`config.mk`:
```
export PLATFORM = asap7
export DESIGN_NAME = apb_master_arbiter_flat
export DESIGN_NICKNAME = d
export VERILOG_FILES = /design/src/rtl/apb_master_arbiter_if.sv /design/src/rtl/apb_master_arbiter.sv /design/src/flat_wrapper.sv
export SDC_FILE = /design/constraint.sdc
export NUM_CORES = 1
export LEC_CHECK = 0
export ABC_CLOCK_PERIOD_IN_PS = 515
export BUFFER_PORTS_ARGS = -buffer_cell BUFx4_ASAP7_75t_R
export CORE_MARGIN = 1
export CORE_UTILIZATION = 56
export CORNER = TC
export DETAILED_ROUTE_END_ITERATION = 16
export PLACE_DENSITY = 0.87
export RECOVER_POWER = 100
export SYNTH_ARGS = -nofsm -noshare
export SYNTH_HDL_FRONTEND = slang
export SYNTH_SLANG_ARGS = --single-unit
```
`constraint.sdc`:
```
# times in ps, capacitances in fF
create_clock -name pclk -period 515 [get_ports pclk]
set_clock_uncertainty 20 [all_clocks]
set_input_delay 0 -clock pclk [delete_from_list [all_inputs] [get_ports pclk]]
set_output_delay 0 -clock pclk [all_outputs]
set_load 0.5 [all_outputs]
```
`src/rtl/apb_master_arbiter_if.sv`:
```
// APB bus between the bridge's arbitrating master and its one-hot selected slave banks.
interface apb_master_arbiter_if #(
    parameter int BANK_ADDR  = 2,
    parameter int DATA_WIDTH = 8,
    parameter int ADDR_WIDTH = 3
);
    logic [BANK_ADDR-1:0]  psel;
    logic                  penable;
    logic                  pwrite;
    logic [ADDR_WIDTH-1:0] paddr;
    logic [DATA_WIDTH-1:0] pwdata;
    logic                  pready;
    logic [DATA_WIDTH-1:0] prdata;

    modport master (
        output psel, penable, pwrite, paddr, pwdata,
        input  pready, prdata
    );

    modport slave (
        input  psel, penable, pwrite, paddr, pwdata,
        output pready, prdata
    );
endinterface

```
`src/rtl/apb_master_arbiter.sv`:
```
// Round-robin two-requester APB master: one transfer at a time, bounded wait on pready,
// bad-bank requests answered with an error and no bus activity.
module apb_master_arbiter #(
    parameter int BANK_ADDR  = 2,
    parameter int DATA_WIDTH = 8,
    parameter int ADDR_WIDTH = 3,
    parameter int TIMEOUT    = 15
) (
    input  logic                  pclk,
    input  logic                  presetn,
    input  logic                  r0_req,
    input  logic                  r0_write,
    input  logic [BANK_ADDR-1:0]  r0_bank,
    input  logic [ADDR_WIDTH-1:0] r0_addr,
    input  logic [DATA_WIDTH-1:0] r0_wdata,
    output logic                  r0_done,
    output logic                  r0_err,
    output logic [DATA_WIDTH-1:0] r0_rdata,
    input  logic                  r1_req,
    input  logic                  r1_write,
    input  logic [BANK_ADDR-1:0]  r1_bank,
    input  logic [ADDR_WIDTH-1:0] r1_addr,
    input  logic [DATA_WIDTH-1:0] r1_wdata,
    output logic                  r1_done,
    output logic                  r1_err,
    output logic [DATA_WIDTH-1:0] r1_rdata,
    apb_master_arbiter_if.master  apb
);
    typedef enum logic [1:0] {IDLE, SETUP, ACCESS, RESP} state_t;

    localparam logic [7:0] WAIT_LAST = 8'(TIMEOUT - 1);

    state_t                state_reg, state_next;
    logic                  grant_reg, grant_next;
    logic                  last_grant_reg, last_grant_next;
    logic                  write_reg, write_next;
    logic [BANK_ADDR-1:0]  bank_reg, bank_next;
    logic [ADDR_WIDTH-1:0] addr_reg, addr_next;
    logic [DATA_WIDTH-1:0] wdata_reg, wdata_next;
    logic                  err_reg, err_next;
    logic [DATA_WIDTH-1:0] rdata_reg, rdata_next;
    logic [7:0]            wait_cnt_reg, wait_cnt_next;

    logic                  win;
    logic                  sel_write;
    logic [BANK_ADDR-1:0]  sel_bank;
    logic [ADDR_WIDTH-1:0] sel_addr;
    logic [DATA_WIDTH-1:0] sel_wdata;

    function automatic logic is_onehot(input logic [BANK_ADDR-1:0] b);
        return (b != '0) && ((b & (b - BANK_ADDR'(1))) == '0);
    endfunction

    // Under contention the requester not served last wins; otherwise whoever is asking.
    assign win       = (r0_req && r1_req) ? ~last_grant_reg : r1_req;
    assign sel_write = win ? r1_write : r0_write;
    assign sel_bank  = win ? r1_bank  : r0_bank;
    assign sel_addr  = win ? r1_addr  : r0_addr;
    assign sel_wdata = win ? r1_wdata : r0_wdata;

    always_ff @(posedge pclk or negedge presetn) begin
        if (!presetn) begin
            state_reg      <= IDLE;
            grant_reg      <= 1'b0;
            last_grant_reg <= 1'b1;
            write_reg      <= 1'b0;
            bank_reg       <= '0;
            addr_reg       <= '0;
            wdata_reg      <= '0;
            err_reg        <= 1'b0;
            rdata_reg      <= '0;
            wait_cnt_reg   <= '0;
        end else begin
            state_reg      <= state_next;
            grant_reg      <= grant_next;
            last_grant_reg <= last_grant_next;
            write_reg      <= write_next;
            bank_reg       <= bank_next;
            addr_reg       <= addr_next;
            wdata_reg      <= wdata_next;
            err_reg        <= err_next;
            rdata_reg      <= rdata_next;
            wait_cnt_reg   <= wait_cnt_next;
        end
    end

    always_comb begin
        state_next      = state_reg;
        grant_next      = grant_reg;
        last_grant_next = last_grant_reg;
        write_next      = write_reg;
        bank_next       = bank_reg;
        addr_next       = addr_reg;
        wdata_next      = wdata_reg;
        err_next        = err_reg;
        rdata_next      = rdata_reg;
        wait_cnt_next   = wait_cnt_reg;
        case (state_reg)
            IDLE: begin
                wait_cnt_next = '0;
                if (r0_req || r1_req) begin
                    grant_next      = win;
                    last_grant_next = win;
                    write_next      = sel_write;
                    bank_next       = sel_bank;
                    addr_next       = sel_addr;
                    wdata_next      = sel_wdata;
                    if (is_onehot(sel_bank)) begin
                        err_next   = 1'b0;
                        state_next = SETUP;
                    end else begin
                        err_next   = 1'b1;
                        state_next = RESP;
                    end
                end
            end
            SETUP: state_next = ACCESS;
            ACCESS: begin
                // pready takes priority over an expiring wait counter
                if (apb.pready) begin
                    if (!write_reg) begin
                        rdata_next = apb.prdata;
                    end
                    state_next = RESP;
                end else if (wait_cnt_reg == WAIT_LAST) begin
                    err_next   = 1'b1;
                    state_next = RESP;
                end else begin
                    wait_cnt_next = wait_cnt_reg + 8'd1;
                end
            end
            RESP:    state_next = IDLE;
            default: state_next = IDLE;
        endcase
    end

    assign apb.psel    = (state_reg == SETUP || state_reg == ACCESS) ? bank_reg : '0;
    assign apb.penable = (state_reg == ACCESS);
    assign apb.pwrite  = write_reg;
    assign apb.paddr   = addr_reg;
    assign apb.pwdata  = wdata_reg;

    assign r0_done  = (state_reg == RESP) && !grant_reg;
    assign r1_done  = (state_reg == RESP) &&  grant_reg;
    assign r0_err   = r0_done && err_reg;
    assign r1_err   = r1_done && err_reg;
    assign r0_rdata = rdata_reg;
    assign r1_rdata = rdata_reg;
endmodule

```
`src/flat_wrapper.sv`:
```
// flat-port wrapper written by rule: the top's interface ports become plain ports
module apb_master_arbiter_flat 
#(
    parameter int BANK_ADDR  = 2,
    parameter int DATA_WIDTH = 8,
    parameter int ADDR_WIDTH = 3,
    parameter int TIMEOUT    = 15
)
  (pclk, presetn, r0_req, r0_write, r0_bank, r0_addr, r0_wdata, r0_done, r0_err, r0_rdata, r1_req, r1_write, r1_bank, r1_addr, r1_wdata, r1_done, r1_err, r1_rdata, apb_psel, apb_penable, apb_pwrite, apb_paddr, apb_pwdata, apb_pready, apb_prdata);
  apb_master_arbiter_if #(.BANK_ADDR(BANK_ADDR), .DATA_WIDTH(DATA_WIDTH), .ADDR_WIDTH(ADDR_WIDTH)) apb_i ();
  input  logic pclk;
  input  logic presetn;
  input  logic r0_req;
  input  logic r0_write;
  input  logic [BANK_ADDR-1:0] r0_bank;
  input  logic [ADDR_WIDTH-1:0] r0_addr;
  input  logic [DATA_WIDTH-1:0] r0_wdata;
  output logic r0_done;
  output logic r0_err;
  output logic [DATA_WIDTH-1:0] r0_rdata;
  input  logic r1_req;
  input  logic r1_write;
  input  logic [BANK_ADDR-1:0] r1_bank;
  input  logic [ADDR_WIDTH-1:0] r1_addr;
  input  logic [DATA_WIDTH-1:0] r1_wdata;
  output logic r1_done;
  output logic r1_err;
  output logic [DATA_WIDTH-1:0] r1_rdata;
  output wire logic [$bits(apb_i.psel)-1:0] apb_psel;
  output wire logic [$bits(apb_i.penable)-1:0] apb_penable;
  output wire logic [$bits(apb_i.pwrite)-1:0] apb_pwrite;
  output wire logic [$bits(apb_i.paddr)-1:0] apb_paddr;
  output wire logic [$bits(apb_i.pwdata)-1:0] apb_pwdata;
  input wire logic [$bits(apb_i.pready)-1:0] apb_pready;
  input wire logic [$bits(apb_i.prdata)-1:0] apb_prdata;
  assign apb_psel = apb_i.psel;
  assign apb_penable = apb_i.penable;
  assign apb_pwrite = apb_i.pwrite;
  assign apb_paddr = apb_i.paddr;
  assign apb_pwdata = apb_i.pwdata;
  assign apb_i.pready = apb_pready;
  assign apb_i.prdata = apb_prdata;
  apb_master_arbiter #(.BANK_ADDR(BANK_ADDR), .DATA_WIDTH(DATA_WIDTH), .ADDR_WIDTH(ADDR_WIDTH), .TIMEOUT(TIMEOUT)) u_core (.pclk(pclk), .presetn(presetn), .r0_req(r0_req), .r0_write(r0_write), .r0_bank(r0_bank), .r0_addr(r0_addr), .r0_wdata(r0_wdata), .r0_done(r0_done), .r0_err(r0_err), .r0_rdata(r0_rdata), .r1_req(r1_req), .r1_write(r1_write), .r1_bank(r1_bank), .r1_addr(r1_addr), .r1_wdata(r1_wdata), .r1_done(r1_done), .r1_err(r1_err), .r1_rdata(r1_rdata), .apb(apb_i));
endmodule
```
`asap7_excerpts/config.mk`:
```
# From asap7/config.mk (excerpt)
# The design's config.mk overrides what is set with ?=.
export DONT_USE_CELLS          = *x1p*_ASAP7* *xp*_ASAP7*
export DONT_USE_CELLS          += SDF* ICG*
export IO_PLACER_H             ?= M4
export IO_PLACER_V             ?= M5
export PLACE_DENSITY ?= 0.60
export MIN_ROUTING_LAYER       ?= M2
export MIN_CLK_ROUTING_LAYER   ?= M4
export MAX_ROUTING_LAYER       ?= M7
```
`asap7_excerpts/tech.lef`:
```
# From asap7/lef/asap7_tech_1x_201209.lef (excerpt)
LAYER M1
  TYPE ROUTING ;
  DIRECTION VERTICAL ;
  PITCH 0.036 ;
  WIDTH 0.018 ;
END M1
LAYER M2
  TYPE ROUTING ;
  DIRECTION HORIZONTAL ;
  WIDTH 0.018 ;
  PITCH 0.045 0.036 ;
END M2
LAYER M3
  TYPE ROUTING ;
  DIRECTION VERTICAL ;
  PITCH 0.036 ;
  WIDTH 0.018 ;
END M3
LAYER M4
  TYPE ROUTING ;
  DIRECTION HORIZONTAL ;
  PITCH 0.048 ;
  WIDTH 0.024 ;
END M4
LAYER M5
  TYPE ROUTING ;
  DIRECTION VERTICAL ;
  PITCH 0.048 ;
  WIDTH 0.024 ;
END M5
LAYER M6
  TYPE ROUTING ;
  DIRECTION HORIZONTAL ;
  PITCH 0.064 ;
  WIDTH 0.032 ;
END M6
LAYER M7
  TYPE ROUTING ;
  DIRECTION VERTICAL ;
  PITCH 0.064 ;
  WIDTH 0.032 ;
  TYPE ROUTING ;
  DIRECTION VERTICAL ;
END M7
# From asap7/lef/asap7sc7p5t_28_R_1x_220121a.lef (excerpt)
SITE asap7sc7p5t
  CLASS CORE ;
  SIZE 0.054 BY 0.270 ;
END asap7sc7p5t
```
`asap7_excerpts/setRC.tcl`:
```
# From asap7/setRC.tcl (excerpt)
# kohm/um and fF/um, for estimates until the routed wires are extracted.
set_layer_rc -layer M2 -resistance 4.62311E-02 -capacitance 1.84542E-01
set_layer_rc -layer M3 -resistance 3.63251E-02 -capacitance 1.53955E-01
set_layer_rc -layer M4 -resistance 2.03083E-02 -capacitance 1.89434E-01
set_layer_rc -layer M5 -resistance 1.93005E-02 -capacitance 1.71593E-01
set_layer_rc -layer M6 -resistance 1.18619E-02 -capacitance 1.76146E-01
set_layer_rc -layer M7 -resistance 1.25311E-02 -capacitance 1.47030E-01
set_wire_rc -signal -resistance 3.23151E-02 -capacitance 1.73323E-01
set_wire_rc -clock -resistance 5.13971E-02 -capacitance 1.44549E-01
```
`asap7_excerpts/cells.lib`:
```
/* Parts of the Liberty data used for synthesis and timing (excerpt, values as in the source).
   Cells: for some kinds of gate, the type with the most total area after synthesis of run 1. Some
   cells of the worst setup path after layout of run 1 are included. Delay tables are given for some
   arcs of that path, cut to the rows and columns near its slews and loads. All files have the units
   and conditions of the first. Other cells, attributes and tables are omitted. */
/* asap7/lib/NLDM/asap7sc7p5t_AO_RVT_TT_nldm_211120.lib.gz */
library (asap7sc7p5t_AO_RVT_TT_nldm_211120) {
  delay_model : table_lookup;
  capacitive_load_unit (1,ff);
  leakage_power_unit : "1pW";
  time_unit : "1ps";
  voltage_unit : "1V";
  nom_temperature : 25;
  nom_voltage : 0.7;
  operating_conditions (PVT_0P7V_25C) {
    process : 1;
    temperature : 25;
    voltage : 0.7;
  }
  cell (AO21x1_ASAP7_75t_R) {
    area : 0.08748;
    leakage_power () {
      value : 121.333;
    }
    pin (Y) {
      direction : output;
      function : "(A1 * A2) + (B)";
    }
    pin (A1) {
      direction : input;
      capacitance : 0.556025;
    }
    pin (A2) {
      direction : input;
      capacitance : 0.57002;
    }
    pin (B) {
      direction : input;
      capacitance : 0.570737;
    }
  }
}
/* asap7/lib/NLDM/asap7sc7p5t_OA_RVT_TT_nldm_211120.lib.gz */
library (asap7sc7p5t_OA_RVT_TT_nldm_211120) {
  lu_table_template (delay_template_7x7_x1) {
    variable_1 : input_net_transition;
    variable_2 : total_output_net_capacitance;
  }
  cell (OA211x2_ASAP7_75t_R) {
    area : 0.11664;
    leakage_power () {
      value : 158.446;
    }
    pin (Y) {
      direction : output;
      function : "(A1 * B * C) + (A2 * B * C)";
    }
    pin (A1) {
      direction : input;
      capacitance : 0.488092;
    }
    pin (A2) {
      direction : input;
      capacitance : 0.516908;
    }
    pin (B) {
      direction : input;
      capacitance : 0.393812;
    }
    pin (C) {
      direction : input;
      capacitance : 0.404454;
    }
  }
  cell (OA21x2_ASAP7_75t_R) {
    area : 0.10206;
    pin (Y) {
      direction : output;
      function : "(A1 * B) + (A2 * B)";
      timing () {
        related_pin : "A1";
        timing_sense : positive_unate;
        timing_type : combinational;
        cell_rise (delay_template_7x7_x1) {
          index_1 ("80, 160");
          index_2 ("1.44, 2.88, 5.76");
          values ( \
            "39.0918, 42.889, 49.3248", \
            "49.5126, 53.5061, 60.0619" \
          );
        }
      }
    }
    pin (A1) {
      direction : input;
      capacitance : 0.554684;
    }
    pin (A2) {
      direction : input;
      capacitance : 0.584891;
    }
    pin (B) {
      direction : input;
      capacitance : 0.572654;
    }
  }
}
/* asap7/lib/NLDM/asap7sc7p5t_SEQ_RVT_TT_nldm_220123.lib */
library (asap7sc7p5t_SEQ_RVT_TT_nldm_220123) {
  lu_table_template (delay_template_7x7) {
    variable_1 : input_net_transition;
    variable_2 : total_output_net_capacitance;
  }
  cell (DFFASRHQNx1_ASAP7_75t_R) {
    area : 0.37908;
    leakage_power () {
      value : 288.555;
    }
    pin (QN) {
      direction : output;
      function : "IQN";
      timing () {
        related_pin : "CLK";
        timing_sense : non_unate;
        timing_type : rising_edge;
        cell_fall (delay_template_7x7) {
          index_1 ("20, 40");
          index_2 ("2.88, 5.76, 11.52, 23.04");
          values ( \
            "72.3062, 85.7377, 107.359, 146.133", \
            "77.9739, 91.4094, 113.046, 151.79" \
          );
        }
      }
    }
    pin (CLK) {
      direction : input;
      capacitance : 0.462899;
    }
    pin (D) {
      direction : input;
      capacitance : 0.561679;
    }
    pin (RESETN) {
      direction : input;
      capacitance : 0.73979;
    }
    pin (SETN) {
      direction : input;
      capacitance : 1.07945;
    }
    ff (IQN,IQNN) {
      clear : "!SETN";
      clocked_on : "CLK";
      next_state : "!D";
      preset : "!RESETN";
    }
  }
}
/* asap7/lib/NLDM/asap7sc7p5t_SIMPLE_RVT_TT_nldm_211120.lib.gz */
library (asap7sc7p5t_SIMPLE_RVT_TT_nldm_211120) {
  lu_table_template (delay_template_7x7_x1) {
    variable_1 : input_net_transition;
    variable_2 : total_output_net_capacitance;
  }
  cell (NAND2x1_ASAP7_75t_R) {
    area : 0.08748;
    leakage_power () {
      value : 91.2355;
    }
    pin (Y) {
      direction : output;
      function : "(!A) + (!B)";
      timing () {
        related_pin : "B";
        timing_sense : negative_unate;
        timing_type : combinational;
        cell_rise (delay_template_7x7_x1) {
          index_1 ("20, 40, 80, 160");
          index_2 ("5.76, 11.52, 23.04");
          values ( \
            "34.1504, 57.0868, 102.469", \
            "41.8162, 64.6018, 110.272", \
            "55.8825, 79.3889, 124.63", \
            "77.1194, 108.249, 155.287" \
          );
        }
      }
    }
    pin (A) {
      direction : input;
      capacitance : 0.990183;
    }
    pin (B) {
      direction : input;
      capacitance : 0.990331;
    }
  }
  cell (OR2x2_ASAP7_75t_R) {
    area : 0.08748;
    pin (Y) {
      direction : output;
      function : "(A) + (B)";
      timing () {
        related_pin : "A";
        timing_sense : positive_unate;
        timing_type : combinational;
        cell_rise (delay_template_7x7_x1) {
          index_1 ("40, 80, 160");
          index_2 ("23.04, 46.08");
          values ( \
            "73.9424, 119.623", \
            "82.4002, 128.119", \
            "94.0914, 140.148" \
          );
        }
      }
    }
    pin (A) {
      direction : input;
      capacitance : 0.506717;
    }
    pin (B) {
      direction : input;
      capacitance : 0.520764;
    }
  }
}
```
---- The excerpt's cells in the synthesized netlist of run 1 ----
instances and area
  cell type                      number  total area (sq um)
  DFFASRHQNx1                    35      13.268
  OA211x2                        19      2.216
  AO21x1                         23      2.012
  OA21x2                         16      1.633
  NAND2x1                        17      1.487
  OR2x2                          6       0.525
  types not in the excerpt (26)  99      8.442
  all cells                      215     29.583

---- Worst setup path after layout of run 1, arc by arc ----
Extracted parasitics: loads include the wires, and delays are computed at the effective capacitance, not at the whole load.
launch
  kind .................................... register to register
  clock arrival at the launching flip-flop .. 51.6 ps
arcs
  cell type    timing arc  edge in and out  wire delay to the input (ps)  input transition (ps)  fanout  output load (fF)  arc delay (ps)
  DFFASRHQNx1  CLK->QN     rise->fall       0.0                           31.8                   11      8.33              98.3
  NAND2x1      B->Y        fall->rise       0.9                           76.3                   11      8.35              64.4
  OR2x2        A->Y        rise->rise       0.9                           91.0                   28      25.28             86.9
  OA21x2       A1->Y       rise->rise       3.0                           122.2                  1       0.81              42.9
at the end point
  arrival time ............................ 349.2 ps
  required time ........................... 529.4 ps
  slack ................................... 180.2 ps

==> results of run 1 <==
[what timing repair did]
action                    CTS  global route
setup buffers               0             0
hold endpoints to repair   64             3
hold buffers               60             3
[synthesized netlist by cell type, drive strengths merged]
library cell | n | area share
OAI22 | 2 | 0.0099
OR4 | 1 | 0.0034
AO211 | 1 | 0.0079
BUF | 20 | 0.054
OA21 | 16 | 0.055
NAND3 | 1 | 0.0054
AO31 | 1 | 0.0079
OAI21 | 5 | 0.020
AOI21 | 2 | 0.0079
OR5 | 2 | 0.0079
AO32 | 1 | 0.0039
XOR2 | 2 | 0.011
OR2 | 6 | 0.018
OR3 | 3 | 0.0094
INV | 31 | 0.046
AO221 | 1 | 0.0049
AND4 | 1 | 0.0034
AO21 | 23 | 0.068
AND2 | 3 | 0.0089
AOI211 | 1 | 0.0059
XNOR2 | 2 | 0.011
OA211 | 19 | 0.075
AND3 | 4 | 0.012
DFFASRHQN | 35 | 0.45
AOI22 | 1 | 0.0049
TIEHI | 1 | 0.0015
NOR2 | 13 | 0.038
NAND2 | 17 | 0.050
[stage by stage]
step / cells / hold WS [ps] / power, W / setup slack [ps] / cell area, um^2
floorplan: 249 / -46.67 / 0.0003214 / 249.1 / 31.07
global placement: 356 / -0.3123 / 0.0003948 / 192.8 / 38.64
detailed placement: 356 / -0.4753 / 0.0003985 / 188.2 / 38.64
CTS: 424 / 0.4801 / 0.0004614 / 181.2 / 43.73
global route: 427 / 0.4188 / 0.0004803 / 167.8 / 43.93
finish: 427 / 3.071 / 0.0004642 / 180.2 / 43.93
[path summary, 6_finish.rpt]
path,end,cells past startpoint
min in group asynchronous,u_core.apb.pwdata[2],4
hold / removal,u_core.err_reg,5
setup / recovery,u_core.apb.pwdata[3],3
hold reg to reg,u_core.wait_cnt_reg[6],1
max in group asynchronous,u_core.last_grant_reg,4
setup reg to reg,u_core.apb.pwdata[3],3
[layout make-up]
class / instances / area (um^2) / share of cell area
repair buffers: 138 / 12.25 / 0.2788
multi-input cells: 128 / 13.30 / 0.3027
inverters: 31 / 1.356 / 0.03087
clock buffers: 8 / 0.7144 / 0.01626
tie cells: 35 / 1.531 / 0.03485
well taps: 52 / 1.516 / 0.03452
flip-flops and latches: 35 / 13.27 / 0.3020
[kinds of logic (layout without fill, tap and decap cells)]
logic type	count (synthesis)	after routing
buf+inv	51	177
flops	35	35
compound gates	73	73
other cells	1	35
xor+xnor	4	4
simple gates	51	51
[where the power goes]
| group | internal (W) | switching (W) | total (W) |
|---|---|---|---|
| sequential | 0.000127 | 0.0000398 | 0.000167 |
| clock | 0.0000217 | 0.0000258 | 0.0000476 |
| combinational | 0.000156 | 0.0000929 | 0.000249 |
[worst reg2reg max path, stage delays in order (launching register included)]
cell and delay (ps):
DFFASRHQNx1 98, NAND2x1 65, OR2x2 88, OA21x2 46
[layout by cell type (no fill, tap or decap), types with 2 or more instances in the layout]
| cell | synthesis | final |
|---|---|---|
| AND2x2 | 3 | 3 |
| AND3x1 | 3 | 3 |
| AO21x1 | 23 | 23 |
| AOI21x1 | 2 | 2 |
| BUFx2 | 14 | 70 |
| BUFx4 | 0 | 75 |
| DFFASRHQNx1 | 35 | 35 |
| INVx1 | 31 | 31 |
| NAND2x1 | 17 | 17 |
| NOR2x1 | 13 | 13 |
| OA211x2 | 19 | 19 |
| OA21x2 | 16 | 16 |
| OAI21x1 | 5 | 5 |
| OAI22x1 | 2 | 2 |
| OR2x2 | 6 | 6 |
| OR3x1 | 2 | 3 |
| OR5x1 | 2 | 2 |
| TIEHIx1 | 1 | 35 |
| XNOR2x2 | 2 | 2 |
| XOR2x2 | 2 | 2 |
[metal layers]
metal	up-vias	track usage	wire, um	part of all wire
M1	995	-	-	-
M2	1401	0.2188	232	0.32
M3	197	0.2060	362	0.50
M4	57	0.03211	66	0.092
M5	0	0.05572	55	0.077
M6	0	0	0	0
M7	-	0	0	0
==> results.txt, run 1 <==
The run finished with clean final reports. Global routing finished with a remaining overflow of 0. Post-synthesis share of cell area spent on xor and xnor gates: 0.02169. The tools report the number of design rule violations left after detail routing as 0.

The analysis attributes to cell leakage a power of 32.46 nW. The synthesized netlist occupies a cell area of 29.58 um^2. The kind of cell adding the most delay to the critical path is simple AND/OR/NAND/NOR gates.

The maximum vdd drop was 2.888 mV. Traced cell by cell, the critical path runs through NAND2x1 -> OR2x2 -> OA21x2. The wire-length estimate of the detail-placed layout is 457.2 um. Setup repair after global routing left no endpoint under its margin. In this run, CTS created clock tree buffers numbering 5. The number of flip-flops and latches in the synthesized netlist was 35. The tools report the initial core utilization as 0.5824.

The total power divided by cell area was 10570 nW/um^2; the all-layer global routing usage was 0.1042. The floorplan has 26 rows. The number of fill cells in the layout was 187; the number of distinct library cells after synthesis was 32. Combinational family with the most area after synthesis: compound AO/OA/AOI/OAI gates. For this run, the slowest stage of the critical path takes 98 ps. The tool flagged a number of max-cap violations equal to 0. The number of nets in the finished design was 415; the complex-gate fraction of the synthesized area was 0.2711. The final route contains 2650 vias. In this run the count of I/O pins placed on the die edge is 76. The routed wire length was 717 um; the setup TNS was 0 ps. The number of warning messages in the yosys log was 1; the iteration-0 DRC count of the detailed router was 66. The core region area is 50.80 um^2, and the die extent in y is 9.268 um.

The critical path endpoint category was a flop. In this run the critical register-to-register path is launched from u_core.state_reg[1]. For the worst-skew pair, the clock arrives at the later sink with an insertion delay of 52 ps. The run gives 2 as the buffer levels on the longest clock path. Floorplan die area: 85.90 um^2. Startpoint of the most critical setup path: u_core.state_reg[1]. The pre-antenna-repair detailed-routing pass consisted of 4 iterations.

The path class of the tightest hold or removal check is input pin to flop. The number of diodes came out at 0. The maximum number of pins on one net before global-route repair is 36, and the chip width is 9.268 um. The final cycle utilization of the critical path was 0.6500. The arrival time of data at the critical path endpoint is 349 ps, and the clock slew at the register clock pins of the worst setup and hold paths is 32 ps. Once detail routing completed, the nets flagged for antenna violations numbered 0.

For the worst reg-to-reg setup slack, the log shows 180 ps. TritonCTS built the clock tree. In the routed layout, each cell is associated on average with a via count of 6.206. For the number of failing setup endpoints in the final timing report, the log shows 0. The share of synthesized area occupied by flip-flops and latches was 0.4485; the worst path buffer plus inverter count was 0. The logs give 0 for the total of cells resized after clock tree synthesis and 35 for the number of sinks driven by the clock tree.

Startpoint of the tightest hold check path: r1_bank[0]. The kind of start point of the critical path was a flop. The core occupancy in the finished layout was 0.8648; the synthesized area per cell was 0.1376 um^2.

The adder-cell share of the synthesized area came out at 0. The synthesized-area fraction occupied by and/or/nand/nor cells came out at 0.1572. The tools report the first-pass GRT wire length as 1150 um. The number of global-route vias before repair was 2525; the maximum fanout along the worst path was 28. The maximum frequency from static timing analysis is 2987 MHz.

The H-tree generated during clock tree synthesis spans 2 levels. STA puts the critical path data required time at 529 ps. The count of buffers added on input and output ports is 75. The layout cell share with drive strength beyond 1 is 0.5253. CTS placed an instance of BUFx2 at the clock tree root. After detailed routing, the average wire length per cell comes to 1.679 um.

The normalized max-slew margin is 0.5112. At the end of routability-driven placement, the weighted congestion stood at 0.5283. The transition time at the pin with the least slew margin was 156.4 ps; the number of endpoints with negative hold slack in the final report was 0. Type of the worst setup path: flop to flop. The synthesis-to-finish area growth was 48.50%; the final critical path time including I/O delays and setup was 334.8 ps. Synthesis produced 215 cells. Cell with the biggest individual delay on the critical path: DFFASRHQNx1. The final count of pins violating max slew was 0.
(Power assumes the default switching activity.)
==> inputs of run 2 (changes only) <==
Settings changed: ABC_CLOCK_PERIOD_IN_PS 515 to 300, CORE_UTILIZATION 56 to 47, PLACE_DENSITY 0.87 to 0.78.
Clock period 515 ps to 300 ps, I/O delays scaled along.
==> results.txt, run 2 (synthesis results as in run 1) <==
The number of max-capacitance violations reported is 0 (unchanged). The HPWL reported at the end of detailed placement was 460.4 um (+0.70%); the synthesis-to-finish area growth was 50.76%. The number of buffers added on ports works out to 75 (unchanged). The tools report the number of sinks driven by the clock tree as 35 (unchanged). The clock insertion delay at the later pin of the skew report was 52 ps (about the same); the final critical path time including I/O delays and setup was 279.9 ps. Derived from the worst setup path, the maximum achievable clock frequency is 3572 MHz. The tools report the number of endpoints with negative hold slack in the final report as 3 (+3). The clock slew at the register clock pins of the worst setup and hold paths was 33 ps (+2 ps); the all-layer global routing usage was 0.08614 (-0.01810). TritonCTS built the clock tree. The detail-routed via count per cell is 5.882 (-5.2%). For the buffer levels on the longest clock path, the log shows 2 (unchanged). The tools report the core region area as 61.73 um^2 (+22%). The total power divided by cell area is 18040 nW/um^2 (+71%). Leaving out fill and tap cells, the most frequent cells in the layout are BUFx4 (75), BUFx2 (72), DFFASRHQNx1 (35), TIEHIx1 (35), INVx1 (31). The count of antenna-violating nets left after detailed routing is 0 (unchanged), and the floorplan die area is 98.66 um^2 (+15%). The tools report the floorplan row count as 29 (+12%). Kind of start point of the critical path: a flop.

The flow ran to the end, but the final reports show violations. For the final instance area, the log shows 44.60 um^2 (+1.5%). The largest individual stage delay along the critical path comes from the cell DFFASRHQNx1.

The chip width works out to 9.933 um (+7.2%). The final cycle utilization of the critical path came out at 0.9331. The maximum vdd drop came out at 4.254 mV (+47%). The signal on the critical path passes through BUFx2 -> OR3x1 -> OR2x2 -> INVx1 -> BUFx4. The setup TNS is 0 ps (unchanged).

The number of diodes is 0 (unchanged). The run gives 76 (unchanged) as the number of ports placed on the die boundary. The tools report the iteration-0 DRC count of the detailed router as 77 (+17%). The number of levels the H-tree was split into is 2 (unchanged). The maximum number of pins on one net before global-route repair came out at 36 (unchanged).

The worst hold path belongs to the class input pin to async pin. The maximum fanout along the worst path is 8 (-71%). In this run the clock root is driven by a BUFx2. Final count of pins violating max slew: 0 (unchanged).

Transition time at the pin with the least slew margin: 168.0 ps (+11.63 ps). The required time of the worst setup path came out at 280 ps (-249 ps). Critical path endpoint category: an output pin. The first-pass GRT wire length is 1109 um (-3.6%).

For the normalized max-slew margin, the log shows 0.4749 (-0.03633). The final global-route overflow total came out at 0 (unchanged). The library cell used most frequently in the layout, excluding fill and tap cells, is BUFx4. The total via count after detailed routing was 2582 (-2.6%); the total of cells resized after clock tree synthesis was 0 (unchanged).

The kind of cell with the highest combined delay along the critical path is flip-flops. For the core occupancy in the finished layout, the log shows 0.7225 (-0.1423). The layout cell share with drive strength beyond 1 is 0.5328 (+0.007475). For the number of CTS-inserted buffers, the log shows 5 (unchanged). The initial core utilization is 0.4792 (-0.1032). The number of detailed-routing iterations run before antenna repair came out at 4 (unchanged). The largest incremental delay on the critical path came out at 78 ps (-20 ps). The run gives 421 (+1.4%) as the number of nets in the finished design. The logs give 2566 (+1.6%) for the number of global-route vias before repair and 39.51 um^2 (+2.3%) for the area after detailed placement. The routed wire length is 666 um (-7.1%). The arrival time of data at the critical path endpoint was 260 ps (-89 ps).

The number of design rule violations left after detail routing is 0 (unchanged), and the leakage dissipation is 33.13 nW (+2.0%). The routed wirelength normalized by instance count is 1.517 um (-9.7%). The final reports fail on hold timing. The die extent in y was 9.933 um (+7.2%).

Setup repair after global routing left no endpoint under its margin. The type of the worst setup path is flop to output pin. The worst path buffer plus inverter count is 3 (+3), and the worst hold slack is -3.369 ps (-6.440 ps).

The logs give 0 (unchanged) for the number of failing setup endpoints in the final timing report and 0.5204 (-1.5%) for the routability-driven placement congestion ratio.
## run 2: cell count changes in the layout (fill, tap and decap cells not counted), sizes merged
cell and delta:
BUF +6
## run 2: report_power, final
| group | internal (W) | switching (W) | total, W |
|---|---|---|---|
| combinational | 0.000280 | 0.000171 | 0.000450 |
| clock | 0.0000373 | 0.0000447 | 0.0000820 |
| sequential | 0.000219 | 0.0000540 | 0.000273 |
## run 2: worst reg2reg max path: stages, from the launching register on
cell and delay [ps]:
DFFASRHQNx1 82, INVx1 31, AND4x1 34, BUFx2 44, NOR2x1 20, AO21x1 24, BUFx2 19
## run 2: per-layer routing
| layer | global-route usage | vias to the layer above | wire length [um] |
|---|---|---|---|
| M1 | - | 1007 | - |
| M6 | 0 | 0 | 0 |
| M3 | 0.1721 | 162 | 325 |
| M7 | 0 | - | 0 |
| M2 | 0.1740 | 1363 | 223 |
| M5 | 0.04789 | 0 | 52 |
| M4 | 0.02978 | 50 | 65 |
## run 2: per-stage QoR
stage,worst slack (ps),std cells,total power [W]
6_report,20.06,439,0.0008047
5_1_grt,9.429,439,0.0008357
4_1_cts,20.12,438,0.0008083
3_5_place_dp,35.34,370,0.0006996
3_3_place_gp,36.67,370,0.0006953
2_1_floorplan,34.11,249,0.0005517
## run 2: cell type report
type,count,area (um^2)
repair buffers,144,12.74
multi-input cells,128,13.30
clock buffers,8,0.7144
fillers,311,17.13
inverters,31,1.356
tie cells,35,1.531
flip-flops and latches,35,13.27
well taps,58,1.691
## run 2: worst paths after layout
check | startpoint | endpoint | slack (ps) | cells past startpoint
min reg2reg | u_core.wait_cnt_reg[0] | u_core.wait_cnt_reg[0] | 42 | 1
max | u_core.state_reg[0] | r1_err | 20 | 5
min | presetn | u_core.apb.pwdata[5] | -3 | 4
max in group asynchronous | presetn | u_core.last_grant_reg | 187 | 4
min in group pclk | apb_prdata[1] | u_core.r0_rdata[1] | 2 | 4
max reg2reg | u_core.state_reg[1] | u_core.r0_rdata[7] | 24 | 6
## run 2: timing repair
action / CTS / global route
hold endpoints to repair: 63 / 1
setup buffers: 0 / 0
endpoints found under the setup margin: 0 / 0
hold buffers: 60 / 1
==> inputs of run 3 (changes only) <==
Settings changed: CORE_UTILIZATION 47 to 35, PLACE_DENSITY 0.78 to unset.
==> results.txt, run 3 (synthesis results as in run 1) <==
The transition time at the pin with the least slew margin was 161.2 ps (-6.830 ps). For the clock insertion delay at the later pin of the skew report, the log shows 51 ps (about the same). The worst setup path is captured at an output pin. In this run the worst hold path is classified as input pin to async pin. Overall power consumption: 0.0008112 W (+0.81%). The run gives 2596 (+1.2%) as the number of global-route vias before repair.

The combined area of the multi-input logic cells was 13.30 um^2 (unchanged). The area growth from synthesis to layout is 53.42%. The area of all sequential standard cells came out at 13.27 um^2 (unchanged). The layout cell share with drive strength beyond 1 is 0.5401 (+0.007243), and the number of ports placed on the die boundary is 76 (unchanged).

Total of cells resized after clock tree synthesis: 0 (unchanged). The logs give 0 (unchanged) for the number of max-capacitance violations reported and 427 (+1.4%) for the number of nets in the finished design. Buffers inserted during post-CTS setup optimization: 0 (unchanged).

The worst hold slack is -0.1579 ps (+3.211 ps). The routed wirelength normalized by instance count is 1.499 um (-1.2%), and the number of sinks driven by the clock tree is 35 (unchanged). For the routability-driven placement congestion ratio, the log shows 0.5324 (+2.3%).

Setup repair after global routing left no endpoint under its margin. The run gives 476 (+53%) as the number of fill cells in the layout. The first-pass GRT wire length is 1142 um (+3.0%). The die extent in y came out at 11.19 um (+13%).

The HPWL reported at the end of detailed placement was 463 um (+0.56%); the arrival time of data at the critical path endpoint was 262 ps (+2 ps). The number of CTS-inserted buffers came out at 5 (unchanged). Routed signal wires occupy layers up through M5. TritonCTS built the clock tree.

The routed wire length was 679 um (+2.0%); the final cycle utilization of the critical path was 0.9414 (+0.008250). The final critical path time including I/O delays and setup was 282.4 ps (+2.475 ps); the initial core utilization was 0.3638 (-0.1154). Type of the worst setup path: flop to output pin. The floorplan die area is 125.3 um^2 (+27%), and the number of diodes is 0 (unchanged). Setup TNS: 0 ps (unchanged).

The worst setup path is launched from a flop. In the layout the commonest cells are BUFx2 (75), BUFx4 (75), DFFASRHQNx1 (35), TIEHIx1 (35), INVx1 (31). The maximum fanout along the worst path came out at 7 (-1).

The clock slew at the register clock pins of the worst setup and hold paths works out to 33 ps (about the same). Core region area: 81.31 um^2 (+32%). The M2 wire length came out at 248 um (+11%). The logs give 0 (unchanged) for the number of failing setup endpoints in the final timing report and 33 (+14%) for the floorplan row count.

The required time of the worst setup path came out at 280 ps (about the same). The run finished, with violations left. The leakage dissipation is 33.78 nW (+2.0%). The buffer levels on the longest clock path is 2 (unchanged).

The final reports fail on hold timing. The worst setup timing slack at the placement stage came out at 33.02 ps (-2.319 ps). The root buffer cell chosen for the clock tree is BUFx2. The run gives 0 (unchanged) as the final global-route overflow total. The logs give 66 (+10%) for the number of hold buffers added after CTS and 0.07055 (-0.01560) for the all-layer global routing usage.

The tools report the number of design rule violations left after detail routing as 0 (unchanged). The number of endpoints with negative hold slack in the final report is 1 (-2). The iteration-0 DRC count of the detailed router is 70 (-9.1%), and the maximum number of pins on one net before global-route repair is 36 (unchanged).

The number of buffers added on ports came out at 75 (unchanged). Number of detailed-routing iterations run before antenna repair: 4 (unchanged). The length of routed M4 wiring is 47 um (-28%). The chip width works out to 11.19 um (+13%). The detail-routed via count per cell works out to 5.611 (-4.6%). The maximum frequency from static timing analysis is 3541 MHz (-0.88%). For the number of levels the H-tree was split into, the log shows 2 (unchanged). The count of antenna-violating nets left after detailed routing was 0 (unchanged). For the amount of wire on M3 after detailed routing, the log shows 315 um (-3.1%). The final count of pins violating max slew was 0 (unchanged). The total power divided by cell area is 17870 nW/um^2 (-0.94%), and the final instance area is 45.39 um^2 (+1.8%).

The total via count after detailed routing came out at 2542 (-1.5%). The maximum vdd drop is 4.470 mV (+5.1%). The logs give 0.4962 (+0.02134) for the normalized max-slew margin and 17.59 ps (-2.475 ps) for the worst setup margin.

The area after detailed placement is 39.75 um^2 (+0.59%).
[run 3: changes by cell type in the layout (fill, tap and decap cells not counted), sizes merged]
| cell | before | now |
|---|---|---|
| INV | 31 | 32 |
| BUF | 152 | 157 |
[run 3: report_power, final]
| group | internal (W) | switching, W |
|---|---|---|
| clock network | 0.0000434 | 0.0000459 |
| logic | 0.000281 | 0.000172 |
| registers | 0.000219 | 0.0000507 |
| total | 0.000543 | 0.000268 |
[run 3: through the flow]
stage                     utilization  cells
after CTS                      0.5580    452
after global routing           0.5582    453
final                          0.5582    453
after floorplan                     -    249
after detailed placement       0.4888    378
after global placement         0.4888    378
[run 3: routing by layer]
| metal | track usage | up-vias |
|---|---|---|
| M7 | 0 | - |
| M6 | 0 | 0 |
| M2 | 0.1453 | 1339 |
| M4 | 0.02110 | 56 |
| M5 | 0.04552 | 0 |
| M1 | - | 1019 |
| M3 | 0.1359 | 128 |
[run 3: path summary, 6_finish.rpt]
path                                        start                endpoint  slack, ps  cells after the start
setup / recovery              u_core.state_reg[0]                  r1_err         18                      5
min in group pclk                   apb_prdata[1]      u_core.r0_rdata[1]          2                      4
hold reg to reg            u_core.wait_cnt_reg[6]  u_core.wait_cnt_reg[6]         40                      1
hold / removal                            presetn    u_core.apb.pwdata[4]       -0.2                      4
max in group asynchronous                 presetn   u_core.last_grant_reg        185                      4
setup reg to reg              u_core.state_reg[1]      u_core.r0_rdata[0]         22                      6
[run 3: final cells by class]
type	count	area share
inverters	31	0.02987
clock buffers	7	0.01638
clock inverters	1	0.001606
repair buffers	150	0.2907
tie cells	35	0.03373
well taps	66	0.04240
multi-input cells	128	0.2930
flip-flops and latches	35	0.2923
[run 3: worst max-delay path, stage by stage (launching register included)]
cell         delay (ps)
DFFASRHQNx1          82
BUFx2                39
OR3x1                35
OR2x2                25
INVx1                 8
BUFx4                22
